### src/rtl/seven_segment_scanner.sv
// Two-digit multiplexed 7-segment driver with dead-time between digits and frame-aligned value updates.
// Optional leading-zero suppression of the tens digit: define SEVEN_SEGMENT_SCANNER_LZS_EN.

module seven_segment (
  input  logic [4:0] number,
  output logic [6:0] tens_digit,
  output logic [6:0] ones_digit
);

  logic [3:0] tens_val;
  logic [3:0] ones_val;

  // Segment order is {g,f,e,d,c,b,a}, active high.
  function automatic logic [6:0] encode(input logic [3:0] d);
    case (d)
      4'd0:    encode = 7'h3F;
      4'd1:    encode = 7'h06;
      4'd2:    encode = 7'h5B;
      4'd3:    encode = 7'h4F;
      4'd4:    encode = 7'h66;
      4'd5:    encode = 7'h6D;
      4'd6:    encode = 7'h7D;
      4'd7:    encode = 7'h07;
      4'd8:    encode = 7'h7F;
      4'd9:    encode = 7'h6F;
      default: encode = 7'h00;
    endcase
  endfunction

  always_comb begin
    if (number >= 5'd30) begin
      tens_val = 4'd3;
      ones_val = 4'(number - 5'd30);
    end else if (number >= 5'd20) begin
      tens_val = 4'd2;
      ones_val = 4'(number - 5'd20);
    end else if (number >= 5'd10) begin
      tens_val = 4'd1;
      ones_val = 4'(number - 5'd10);
    end else begin
      tens_val = 4'd0;
      ones_val = 4'(number);
    end
  end

  assign tens_digit = encode(tens_val);
  assign ones_digit = encode(ones_val);

endmodule

module seven_segment_scanner #(
  parameter int REFRESH_DIV = 1000,
  parameter int DEAD_CYCLES = 16
) (
  input  logic       clk,
  input  logic       reset,
  input  logic [4:0] number,
  input  logic       load,
  input  logic       blank,
  output logic [6:0] seg,
  output logic [1:0] digit_en,
  output logic       frame_done
);

  localparam int CNT_MAX = (REFRESH_DIV > DEAD_CYCLES) ? REFRESH_DIV : DEAD_CYCLES;
  localparam int CW      = (CNT_MAX > 1) ? $clog2(CNT_MAX) : 1;
  localparam logic [CW-1:0] LIT_LAST = CW'(REFRESH_DIV - 1);
  localparam logic [CW-1:0] GAP_LAST = CW'(DEAD_CYCLES - 1);

  typedef enum logic [2:0] {IDLE, TENS, GAP_T, ONES, GAP_O} state_t;

  state_t        state;
  state_t        state_next;
  logic [CW-1:0] cnt;
  logic [4:0]    disp;
  logic [4:0]    shadow;
  logic          pending;
  logic          blank_q;
  logic          phase_last;
  logic          frame_edge;
  logic [6:0]    tens_seg;
  logic [6:0]    ones_seg;

  seven_segment u_decode (
    .number     (disp),
    .tens_digit (tens_seg),
    .ones_digit (ones_seg)
  );

  assign phase_last = ((state == TENS) || (state == ONES)) ? (cnt == LIT_LAST)
                                                           : (cnt == GAP_LAST);
  assign frame_edge = (state == GAP_O) && phase_last;

  always_ff @(posedge clk or posedge reset) begin
    if (reset) begin
      state <= IDLE;
      cnt   <= '0;
    end else begin
      state <= state_next;
      if (state_next != state) cnt <= '0;
      else if (state != IDLE)  cnt <= cnt + CW'(1);
    end
  end

  always_comb begin
    state_next = state;
    case (state)
      IDLE:    if (load)       state_next = TENS;
      TENS:    if (phase_last) state_next = GAP_T;
      GAP_T:   if (phase_last) state_next = ONES;
      ONES:    if (phase_last) state_next = GAP_O;
      GAP_O:   if (phase_last) state_next = TENS;
      default:                 state_next = IDLE;
    endcase
  end

  // New values only reach disp at a frame boundary; a load on that same edge wins over the shadow.
  always_ff @(posedge clk or posedge reset) begin
    if (reset) begin
      disp       <= '0;
      shadow     <= '0;
      pending    <= 1'b0;
      blank_q    <= 1'b0;
      frame_done <= 1'b0;
    end else begin
      blank_q    <= blank;
      frame_done <= frame_edge;
      if (state == IDLE) begin
        if (load) disp <= number;
      end else if (frame_edge) begin
        if (load)         disp <= number;
        else if (pending) disp <= shadow;
        pending <= 1'b0;
      end else if (load) begin
        shadow  <= number;
        pending <= 1'b1;
      end
    end
  end

  always_comb begin
    seg      = tens_seg;
    digit_en = 2'b00;
    case (state)
      TENS: begin
        seg = tens_seg;
`ifdef SEVEN_SEGMENT_SCANNER_LZS_EN
        digit_en = {~blank_q & (disp >= 5'd10), 1'b0};
`else
        digit_en = {~blank_q, 1'b0};
`endif
      end
      GAP_T:   seg = ones_seg;
      ONES: begin
        seg      = ones_seg;
        digit_en = {1'b0, ~blank_q};
      end
      default: seg = tens_seg;
    endcase
  end

endmodule
### config.mk
export PLATFORM = ihp-sg13g2
export DESIGN_NAME = seven_segment_scanner
export DESIGN_NICKNAME = d
export VERILOG_FILES = /design/src/rtl/seven_segment_scanner.sv
export SDC_FILE = /design/constraint.sdc
export NUM_CORES = 1
export LEC_CHECK = 0
export ABC_CLOCK_PERIOD_IN_PS = 1600
export BUFFER_PORTS_ARGS = -buffer_cell sg13g2_buf_2
export CORE_UTILIZATION = 60
export CTS_CLUSTER_SIZE = 5
export DETAILED_ROUTE_END_ITERATION = 10
export PLACE_DENSITY = 0.87
export SLEW_MARGIN = 20
export SYNTH_ARGS = -nofsm -noshare
export SYNTH_HDL_FRONTEND = slang
export SYNTH_SLANG_ARGS = --single-unit
### constraint.sdc
create_clock -name clk -period 1.6 [get_ports clk]
set_clock_uncertainty 0.2 [all_clocks]
set_input_delay 0.08 -clock clk [delete_from_list [all_inputs] [get_ports clk]]
set_output_delay 0.08 -clock clk [all_outputs]
set_load 0.1 [all_outputs]
==> flow_metrics.env, run 1 <==
export IMPL_syn_nets=228
export IMPL_syn_to_final_growth_pct=17.45
export IMPL_max_freq_mhz=621.2
export IMPL_crit_arrival_ns=1.33
export IMPL_finalHoldViolCount=0
export IMPL_cp_max_fo=5
export IMPL_ant_nets=0
export IMPL_grt_usage_pct=6.798
export IMPL_initial_core_util_pct=63.39
export IMPL_worstPathRequired_ns=1.32
export IMPL_finalInstanceArea_um2=4030
export IMPL_coreArea_um2=5412
export IMPL_die_height_um=110.6
export IMPL_yosysUniqueCellTypes=35
export IMPL_nets=279
export IMPL_syn_avg_cell_area_um2=15.67
export IMPL_yosys_top_cells_area="dfrbpq_1 (37%), mux2_1 (8.5%), buf_8 (6.2%)"
export IMPL_cts_htree_levels=2
export IMPL_clock_latency_ns=0.20
export IMPL_layout_common_cells="buf_1 (24), o21ai_1 (21), dfrbpq_1 (19), buf_2 (18), nor2_1 (17)"
export IMPL_drv_fanout=0
export IMPL_finalCritPeriodShare_pct=100.6
export IMPL_hold_ws_ns=0.004696
export IMPL_layout_drive_gt1_share_pct=24.81
export IMPL_ioPinCount=19
export IMPL_status="complete, but fails checks"
export IMPL_power_density_nw_per_um2=542.2
export IMPL_startpoint_type="register"
export IMPL_cts_buffers=5
export IMPL_metal2Wirelength_mm=3.187
export IMPL_antenna_found_initial=0
export IMPL_place_gp_congestion=0.4874
export IMPL_rsz0062_at_grt="yes"
export IMPL_slew_limit_headroom_pct=87.38
export IMPL_synth_area_um2=3431
export IMPL_firstDrtPassIters=4
export IMPL_synthCells=219
export IMPL_cts_tree="done"
export IMPL_synth_top_cell_area_share_pct=37.12
export IMPL_vias=1779
export IMPL_crit_type="register to output pin"
export IMPL_first_global_vias=1717
export IMPL_yosys_warnings=1
export IMPL_ir_drop_v=0.004632
export IMPL_synth_ff_type="dfrbpq_1"
export IMPL_grt_pass1_wl_mm=9.698
export IMPL_grt_max_degree=9
export IMPL_clk_path_buf_depth=2
export IMPL_die_w_um=110.6
export IMPL_final_common_cell="buf_1"
export IMPL_clock_sinks=26
export IMPL_dp_hpwl_mm=4.315
export IMPL_synth_seq_cells=26
export IMPL_die_area_um2=12240
export IMPL_viasPerCell=6.589
export IMPL_period_needed_ns=1.610
export IMPL_wire_per_inst_um=22.99
export IMPL_placed_cell_area_um2=3607
export IMPL_io_buffers=18
export IMPL_overflow=0
export IMPL_synth_top_cell_by_area="dfrbpq_1"
export IMPL_r2r_setup_slack_ns=0.12
export IMPL_hold_path_class="input port to async pin"
export IMPL_n_antenna_cell=0
export IMPL_fillers=235
export IMPL_worst_pin_slew_ns=0.3163
export IMPL_first_iter_violations=92
export IMPL_clk_pin_slew_ns=0.05
export IMPL_maxSlewViolCount=0
export IMPL_layout_setup_ws_ns=-0.009890
export IMPL_rows=19
export IMPL_seq_area_frac_synth_pct=37.12
export IMPL_setup_viol=1
export IMPL_wl_metal3_mm=2.591
export IMPL_r2r_start="state[2]$_DFF_PP0_"
export IMPL_num_tap_cells=0
export IMPL_p_leak_nw=117.3
export IMPL_route_detailed_drc=0
export IMPL_r2r_end="state[1]$_DFF_PP0_"
export IMPL_wl_metal4_um=427
export IMPL_endpoint_kind="output pin"
export IMPL_drt_wl_total_mm=6.206
export IMPL_root_buffer="buf_4"
export IMPL_violations="setup timing"
export IMPL_ff2ff_path_depth=6
export IMPL_drv_cap=0
[metal layers]
metal / global-route usage [%] / vias to the layer above / share of wire (%)
Metal1: - / 886 / -
Metal2: 18.10 / 819 / 51
Metal3: 10.12 / 74 / 42
Metal4: 0 / 0 / 6.9
Metal5: 0 / - / 0
[layout make-up]
| cell class | instances | area (um2) | share of cell area [%] |
|---|---|---|---|
| Multi-Input combinational cell | 170 | 1918 | 47.59 |
| Sequential cell | 26 | 1286 | 31.92 |
| Timing Repair Buffer | 58 | 684.0 | 16.97 |
| Clock buffer | 5 | 72.58 | 1.801 |
| Inverter | 9 | 58.06 | 1.441 |
| Clock inverter | 2 | 10.89 | 0.2701 |
[power by group]
group          internal [mW]  total, mW  switching (mW)
Combinational          0.336      0.734           0.398
Sequential              1.08       1.19           0.115
Clock                  0.119      0.261           0.141
[repair_timing]
item                       4_1_cts  5_1_grt
pin swaps                        2        8
setup buffers                    2        9
hold buffers                     7        0
hold endpoints to repair        13        0
setup endpoints to repair        6       12
gates resized for setup          6       27
[metrics by stage]
stage / total power, mW / setup TNS, ns / util, % / setup slack (ns) / std cells
2_1_floorplan: 1.702 / -0.6629 / - / -0.3096 / 219
3_3_place_gp: 1.830 / 0 / 66.64 / 0.1739 / 245
3_5_place_dp: 1.849 / 0 / 66.64 / 0.1356 / 245
4_1_cts: 2.135 / -0.02119 / 71.07 / -0.01320 / 261
5_1_grt: 2.290 / -0.1215 / 74.46 / -0.07607 / 270
6_report: 2.185 / -0.009890 / 74.46 / -0.009890 / 270
[kinds of logic (layout without fill, tap and decap cells)]
kind of cell / count (synthesis) / in the layout / share of synthesized area (%)
AO/OA/AOI/OAI: 46 / 46 / 13.80
XOR/XNOR: 11 / 11 / 4.654
buffers and inverters: 23 / 74 / 9.413
flip-flops: 26 / 26 / 37.12
multiplexers: 16 / 16 / 8.461
AND/OR/NAND/NOR: 97 / 97 / 26.55
[state kept, by name (all words and copies together), names as in the netlist]
register	flops
disp	5
state	3
frame_done	1
pending	1
cnt	10
blank_q	1
shadow	5
[synth_stat cells, drive strengths merged, types with 6 or more instances]
cell / instances
dfrbpq: 26
o21ai: 21
nor2: 20
mux2: 16
buf: 14
nand2: 14
nand2b: 14
a21oi: 13
nor3: 12
inv: 9
nand3: 9
nor2b: 7
xor2: 6
[worst max-delay path, stage by stage (launching register included)]
cell	delay, ns
dfrbpq_2	0.21
nand2b_1	0.08
buf_4	0.11
buf_1	0.12
nor4_2	0.07
nor4_2	0.12
nand3b_1	0.12
o21ai_1	0.13
buf_16	0.15
[how the worst max path moves through the flow]
stage                        start                     to  slack, ns  depth (start not counted)
2_1_floorplan   state[1]$_DFF_PP0_                 seg[5]      -0.31                          5
6_report        state[2]$_DFF_PP0_                 seg[3]      -0.01                          8
5_1_grt         state[2]$_DFF_PP0_                 seg[3]      -0.08                          8
3_5_place_dp    cnt[0]$_DFFE_PP0P_  shadow[0]$_DFFE_PP0P_       0.14                          6
3_3_place_gp    cnt[0]$_DFFE_PP0P_  shadow[3]$_DFFE_PP0P_       0.17                          6
4_1_cts        disp[1]$_DFFE_PP0P_                 seg[3]      -0.01                          6
(Power assumes the default switching activity.)
==> run 2: changes to the inputs <==
Settings changed: ABC_CLOCK_PERIOD_IN_PS 1600 to 1400, CORE_UTILIZATION 60 to 54, PLACE_DENSITY 0.87 to 0.83.
Clock period 1.6 ns to 1.4 ns, I/O delays scaled along.
==> run 2 against run 1 <==
The run still ends with setup timing unresolved. Sequential cell count unchanged. Sequential power increased by 13%. Clock power increased by 11%. Critical path depth decreased by 1. Cell count increased by 6.7%. Via count increased by 2.3%. First-iteration DRC count increased by 85%. Count of clock-buffer cells in the layout unchanged. Wire length increased by 7.6%. Die area increased by 7.5%. Largest cell class unchanged. Largest power group unchanged.
==> flow_metrics.env, run 2 (same netlist as run 1, synthesis figures left out) <==
export IMPL_worst_pin_slew_ns=0.3018
export IMPL_maxSlewViolCount=0
export IMPL_p_sw_share_pct=29.27
export IMPL_power_density_nw_per_um2=593.9
export IMPL_n_antenna_cell=0
export IMPL_r2r_setup_slack_ns=-0.01
export IMPL_cts_tree="done"
export IMPL_first_iter_violations=170
export IMPL_die_height_um=114.7
export IMPL_internal_power_mw=1.865
export IMPL_final_common_cell="buf_1"
export IMPL_rows=20
export IMPL_io_buffers=18
export IMPL_cts_htree_levels=2
export IMPL_power_sequential_fraction_pct=50.9
export IMPL_coreArea_um2=5988
export IMPL_clock_latency_ns=0.19
export IMPL_r2r_end="shadow[1]$_DFFE_PP0P_"
export IMPL_setup_tns_ns=-0.5378
export IMPL_cp_max_fo=5
export IMPL_hold_path_class="register to register"
export IMPL_crit_arrival_ns=1.25
export IMPL_place_gp_congestion=0.4834
export IMPL_antenna_found_initial=0
export IMPL_viasPerCell=6.319
export IMPL_num_tap_cells=0
export IMPL_ioPinCount=19
export IMPL_nets=297
export IMPL_wl_metal3_mm=2.686
export IMPL_grt_max_degree=9
export IMPL_clk_path_buf_depth=2
export IMPL_first_global_vias=1798
export IMPL_overflow=0
export IMPL_r2r_start="cnt[8]$_DFFE_PP0P_"
export IMPL_die_area_um2=13160
export IMPL_layout_common_cells="buf_1 (31), o21ai_1 (21), dfrbpq_1 (20), buf_2 (18)"
export IMPL_worstPathRequired_ns=1.13
export IMPL_reg_largest_list="cnt (10), disp (5), shadow (5)"
export IMPL_comb_power_share_pct=38.1
export IMPL_rsz0062_at_grt="yes"
export IMPL_finalHoldViolCount=0
export IMPL_drv_cap=0
export IMPL_clock_sinks=26
export IMPL_ir_drop_v=0.005261
export IMPL_wl_metal4_um=313
export IMPL_grt_usage_pct=7.113
export IMPL_drv_fanout=0
export IMPL_layout_drive_gt1_share_pct=27.43
export IMPL_syn_to_final_growth_pct=29.40
export IMPL_finalInstanceArea_um2=4440
export IMPL_top_register="cnt"
export IMPL_cts_buffers=5
export IMPL_placed_cell_area_um2=3872
export IMPL_slew_limit_headroom_pct=87.96
export IMPL_grt_pass1_wl_mm=10.63
export IMPL_wire_per_inst_um=23.19
export IMPL_die_w_um=114.7
export IMPL_p_leak_nw=141.1
export IMPL_initial_core_util_pct=57.30
export IMPL_switchingPower_uw=771.7
export IMPL_setup_viol=8
export IMPL_hold_path_endpoint="pending$_DFFE_PP0P_"
export IMPL_violations="setup timing"
export IMPL_ant_nets=0
export IMPL_clk_pin_slew_ns=0.05
export IMPL_max_freq_mhz=657.8
export IMPL_endpoint_kind="output pin"
export IMPL_layout_setup_ws_ns=-0.1202
export IMPL_route_detailed_drc=0
export IMPL_drt_wl_total_mm=6.678
export IMPL_period_needed_ns=1.520
export IMPL_clockPowerShare_pct=11.0
export IMPL_firstDrtPassIters=4
export IMPL_status="complete, but fails checks"
export IMPL_fillers=233
export IMPL_worstHoldStart="pending$_DFFE_PP0P_"
export IMPL_finalCritPeriodShare_pct=108.6
export IMPL_root_buffer="buf_4"
export IMPL_largest_reg_flops=10
export IMPL_ff2ff_path_depth=6
export IMPL_startpoint_type="register"
export IMPL_metal2Wirelength_mm=3.677
export IMPL_dp_hpwl_mm=4.533
export IMPL_hold_depth=2
export IMPL_vias=1820
export IMPL_crit_type="register to output pin"
==> run 2: cell types whose count changed in the layout (fill, tap and decap cells not counted), sizes merged <==
cell         before  now
buf              56   73
dlygate4sd3       7    8
==> run 2: area by class of cell <==
| class | instances | area, um2 | area share [%] |
|---|---|---|---|
| clock inverter | 2 | 10.89 | 0.2452 |
| clock buffer | 5 | 72.58 | 1.635 |
| sequential | 26 | 1285 | 28.93 |
| inverter | 9 | 58.06 | 1.308 |
| multi-input combinational | 170 | 1931 | 43.48 |
| timing repair buffer | 76 | 1083 | 24.40 |
==> run 2: worst max-delay path by stage <==
| stage | start | endpoint | slack (ns) |
|---|---|---|---|
| after global routing | state[1]$_DFF_PP0_ | seg[3] | -0.20 |
| final | state[1]$_DFF_PP0_ | seg[3] | -0.12 |
| after global placement | disp[3]$_DFFE_PP0P_ | seg[3] | 0.02 |
| after floorplan | state[1]$_DFF_PP0_ | seg[5] | -0.50 |
| after CTS | state[1]$_DFF_PP0_ | seg[5] | -0.1 |
| after detailed placement | cnt[8]$_DFFE_PP0P_ | shadow[1]$_DFFE_PP0P_ | 0.003 |
==> run 2: critical path, cell delays in order (launching register included) <==
cell and delay [ns]:
dfrbpq_2 0.20, nor2b_2 0.16, buf_8 0.11, nor3_2 0.03, nor4_2 0.13, nand3b_1 0.12
o21ai_1 0.14, buf_16 0.16
==> run 2: layer usage <==
metal	vias to the layer above	track usage [%]	part of all wire (%)
Metal2	830	19.08	55
Metal4	0	0	4.7
Metal3	66	10.42	40
Metal5	-	0	0
Metal1	924	-	-
==> run 2: timing repair <==
action | in CTS | in global routing
hold buffers | 8 | 0
endpoints found under the setup margin | 13 | 29
setup buffers | 10 | 10
gates resized for setup | 24 | 20
pin swaps | 10 | 11
hold endpoints to repair | 18 | 0
==> run 2: metrics by stage <==
step / hold WS [ns] / util (%) / setup WS [ns] / std cells / total power [mW]
final: 0.1060 / 74.15 / -0.1202 / 288 / 2.637
after global routing: 0.1391 / 74.15 / -0.2030 / 288 / 2.765
after global placement: -0.03875 / 64.67 / 0.01943 / 255 / 2.197
after CTS: 0.1072 / 71.09 / -0.09832 / 280 / 2.560
after floorplan: -0.09777 / - / -0.4996 / 219 / 1.948
after detailed placement: -0.03600 / 64.67 / 0.002743 / 255 / 2.214
==> run 2: power by group through the flow <==
stage | combinational [mW] | clock (mW) | sequential (mW)
6_report | 1.01 | 0.289 | 1.34
5_1_grt | 1.07 | 0.335 | 1.36
4_1_cts | 0.928 | 0.295 | 1.34
3_5_place_dp | 0.867 | 0 | 1.35
3_3_place_gp | 0.856 | 0 | 1.34
2_1_floorplan | 0.622 | 0 | 1.33
==> run 3: changes to the inputs <==
Settings changed: CORE_UTILIZATION 54 to 55, CTS_BUF_LIST from default to sg13g2_buf_4, PLACE_DENSITY 0.83 to 0.84.
==> run 3 against run 2 <==
The run still ends with setup timing unresolved. Die area down 1.3%. Via count up 2.1%. Sequential share of layout area up 0.17 points.
==> flow_metrics.env, run 3 (same netlist as run 1, synthesis figures left out) <==
export IMPL_period_needed_ns=1.565
export IMPL_die_w_um=114.0
export IMPL_wire_per_inst_um=23.45
export IMPL_viasPerCell=6.429
export IMPL_dp_slack_ns=0.009861
export IMPL_fillers=241
export IMPL_slew_limit_headroom_pct=87.16
export IMPL_worstPathCellList="nand2b_1 > nand2_1 > or3_1 > nand4_1 > a221oi_1 > buf_16"
export IMPL_startpoint_type="register"
export IMPL_grt_pass1_wl_mm=10.38
export IMPL_drv_fanout=0
export IMPL_firstDrtPassIters=4
export IMPL_ir_drop_v=0.006655
export IMPL_rows=20
export IMPL_io_buffers=18
export IMPL_grt_util_metal3_pct=10.86
export IMPL_setup_viol=7
export IMPL_finalCritPeriodShare_pct=111.8
export IMPL_drv_cap=0
export IMPL_layout_setup_ws_ns=-0.1647
export IMPL_rsz0062_at_grt="yes"
export IMPL_use_metal2_pct=18.14
export IMPL_nets=298
export IMPL_grt_busiest_layer="Metal2"
export IMPL_first_global_vias=1822
export IMPL_ioPinCount=19
export IMPL_setup_tns_ns=-0.6432
export IMPL_layout_common_cells="buf_1 (29), buf_2 (24), o21ai_1 (21), dfrbpq_1 (21)"
export IMPL_n_antenna_cell=0
export IMPL_path_delay_family="simple AND/OR/NAND/NOR gates"
export IMPL_reg_largest_list="cnt (10), disp (5), shadow (5)"
export IMPL_power_mw=2.631
export IMPL_route_detailed_drc=0
export IMPL_dp_hpwl_mm=4.464
export IMPL_clockPowerShare_pct=11.1
export IMPL_cts_tree="done"
export IMPL_syn_to_final_growth_pct=28.45
export IMPL_status="complete, but fails checks"
export IMPL_top_register="cnt"
export IMPL_grt_use_metal4_pct=0.1111
export IMPL_first_iter_violations=131
export IMPL_cts_buffers=5
export IMPL_cts_htree_levels=2
export IMPL_grt_max_degree=9
export IMPL_root_buffer="buf_4"
export IMPL_overflow=0
export IMPL_cp_max_fo=4
export IMPL_layout_drive_gt1_share_pct=27.68
export IMPL_switchingPower_uw=782.9
export IMPL_finalHoldViolCount=0
export IMPL_max_stage_delay_ns=0.31
export IMPL_final_common_cell="buf_1"
export IMPL_p_leak_nw=137.2
export IMPL_drt_wl_total_mm=6.776
export IMPL_endpoint_kind="output pin"
export IMPL_die_height_um=114.0
export IMPL_internal_power_mw=1.848
export IMPL_worstPathRequired_ns=1.13
export IMPL_grt_usage_pct=7.057
export IMPL_vias=1858
export IMPL_initial_core_util_pct=57.65
export IMPL_hold_ws_ns=0.1169
export IMPL_comb_power_share_pct=37.7
export IMPL_clk_pin_slew_ns=0.05
export IMPL_crit_arrival_ns=1.29
export IMPL_num_tap_cells=0
export IMPL_power_density_nw_per_um2=596.9
export IMPL_place_gp_congestion=0.4870
export IMPL_clock_latency_ns=0.20
export IMPL_hold_path_class="register to register"
export IMPL_maxSlewViolCount=0
export IMPL_violations="setup timing"
export IMPL_ant_nets=0
export IMPL_clock_sinks=26
export IMPL_p_sw_share_pct=29.76
export IMPL_crit_type="register to output pin"
export IMPL_antenna_found_initial=0
export IMPL_path_buf_inv=1
export IMPL_worst_pin_slew_ns=0.3220
export IMPL_largest_reg_flops=10
export IMPL_crit_path_top_delay_cell="a221oi_1"
export IMPL_clk_path_buf_depth=2
export IMPL_coreArea_um2=5951
export IMPL_max_freq_mhz=639.1
export IMPL_power_sequential_fraction_pct=51.3
export IMPL_die_area_um2=12990
run 3: area by class of cell:
type | count | area [um2] | share of cell area, %
multi-input combinational | 170 | 1931 | 43.80
clock inverter | 2 | 10.89 | 0.2470
inverter | 9 | 58.06 | 1.317
sequential | 26 | 1283 | 29.11
clock buffer | 5 | 72.58 | 1.647
timing repair buffer | 77 | 1052 | 23.88
run 3: worst register-to-register path: stages (launching register included):
cell      delay [ns]
dfrbpq_2        0.20
buf_1           0.10
buf_8           0.09
nand2b_1        0.12
nor4_2          0.15
o21ai_1         0.11
buf_2           0.10
or3_1           0.13
a21oi_1         0.08
run 3: final timing paths:
| kind | from | endpoint | slack [ns] | cells past startpoint |
|---|---|---|---|---|
| min in group asynchronous | reset | state[0]$_DFF_PP0_ | 0.33 | 3 |
| worst max-delay path | disp[2]$_DFFE_PP0P_ | seg[5] | -0.16 | 6 |
| worst max register to register | state[2]$_DFF_PP0_ | state[1]$_DFF_PP0_ | 0.01 | 8 |
| worst min register to register | pending$_DFFE_PP0P_ | pending$_DFFE_PP0P_ | 0.12 | 2 |
| worst min-delay path | pending$_DFFE_PP0P_ | pending$_DFFE_PP0P_ | 0.12 | 2 |
| max in group asynchronous | reset | cnt[0]$_DFFE_PP0P_ | 0.38 | 4 |
run 3: through the flow:
stage / utilization (%) / instance area, um2 / instances
final: 74.05 / 4407 / 289
after global routing: 74.05 / 4407 / 289
after CTS: 71.83 / 4275 / 285
after detailed placement: 65.00 / 3868 / 259
after global placement: 65.00 / 3868 / 259
after floorplan: - / 3480 / 219
run 3: what timing repair did:
item / 4_1_cts / 5_1_grt
gates resized for setup: 26 / 19
pin swaps: 13 / 7
hold buffers: 8 / 0
setup buffers: 11 / 4
endpoints found under the hold margin: 16 / 0
endpoints found under the setup margin: 7 / 29
run 3: per-layer routing:
| metal | part of all wire, % | wire, um | vias to the layer above |
|---|---|---|---|
| Metal1 | - | - | 927 |
| Metal2 | 53 | 3575 | 849 |
| Metal3 | 41 | 2789 | 82 |
| Metal4 | 6.1 | 410 | 0 |
| Metal5 | 0 | 0 | - |
run 3: power by group through the flow:
stage / Clock [mW] / Sequential [mW] / Combinational, mW
2_1_floorplan: 0 / 1.33 / 0.622
3_3_place_gp: 0 / 1.34 / 0.848
3_5_place_dp: 0 / 1.35 / 0.861
4_1_cts: 0.295 / 1.35 / 0.934
5_1_grt: 0.323 / 1.36 / 1.07
6_report: 0.291 / 1.35 / 0.991
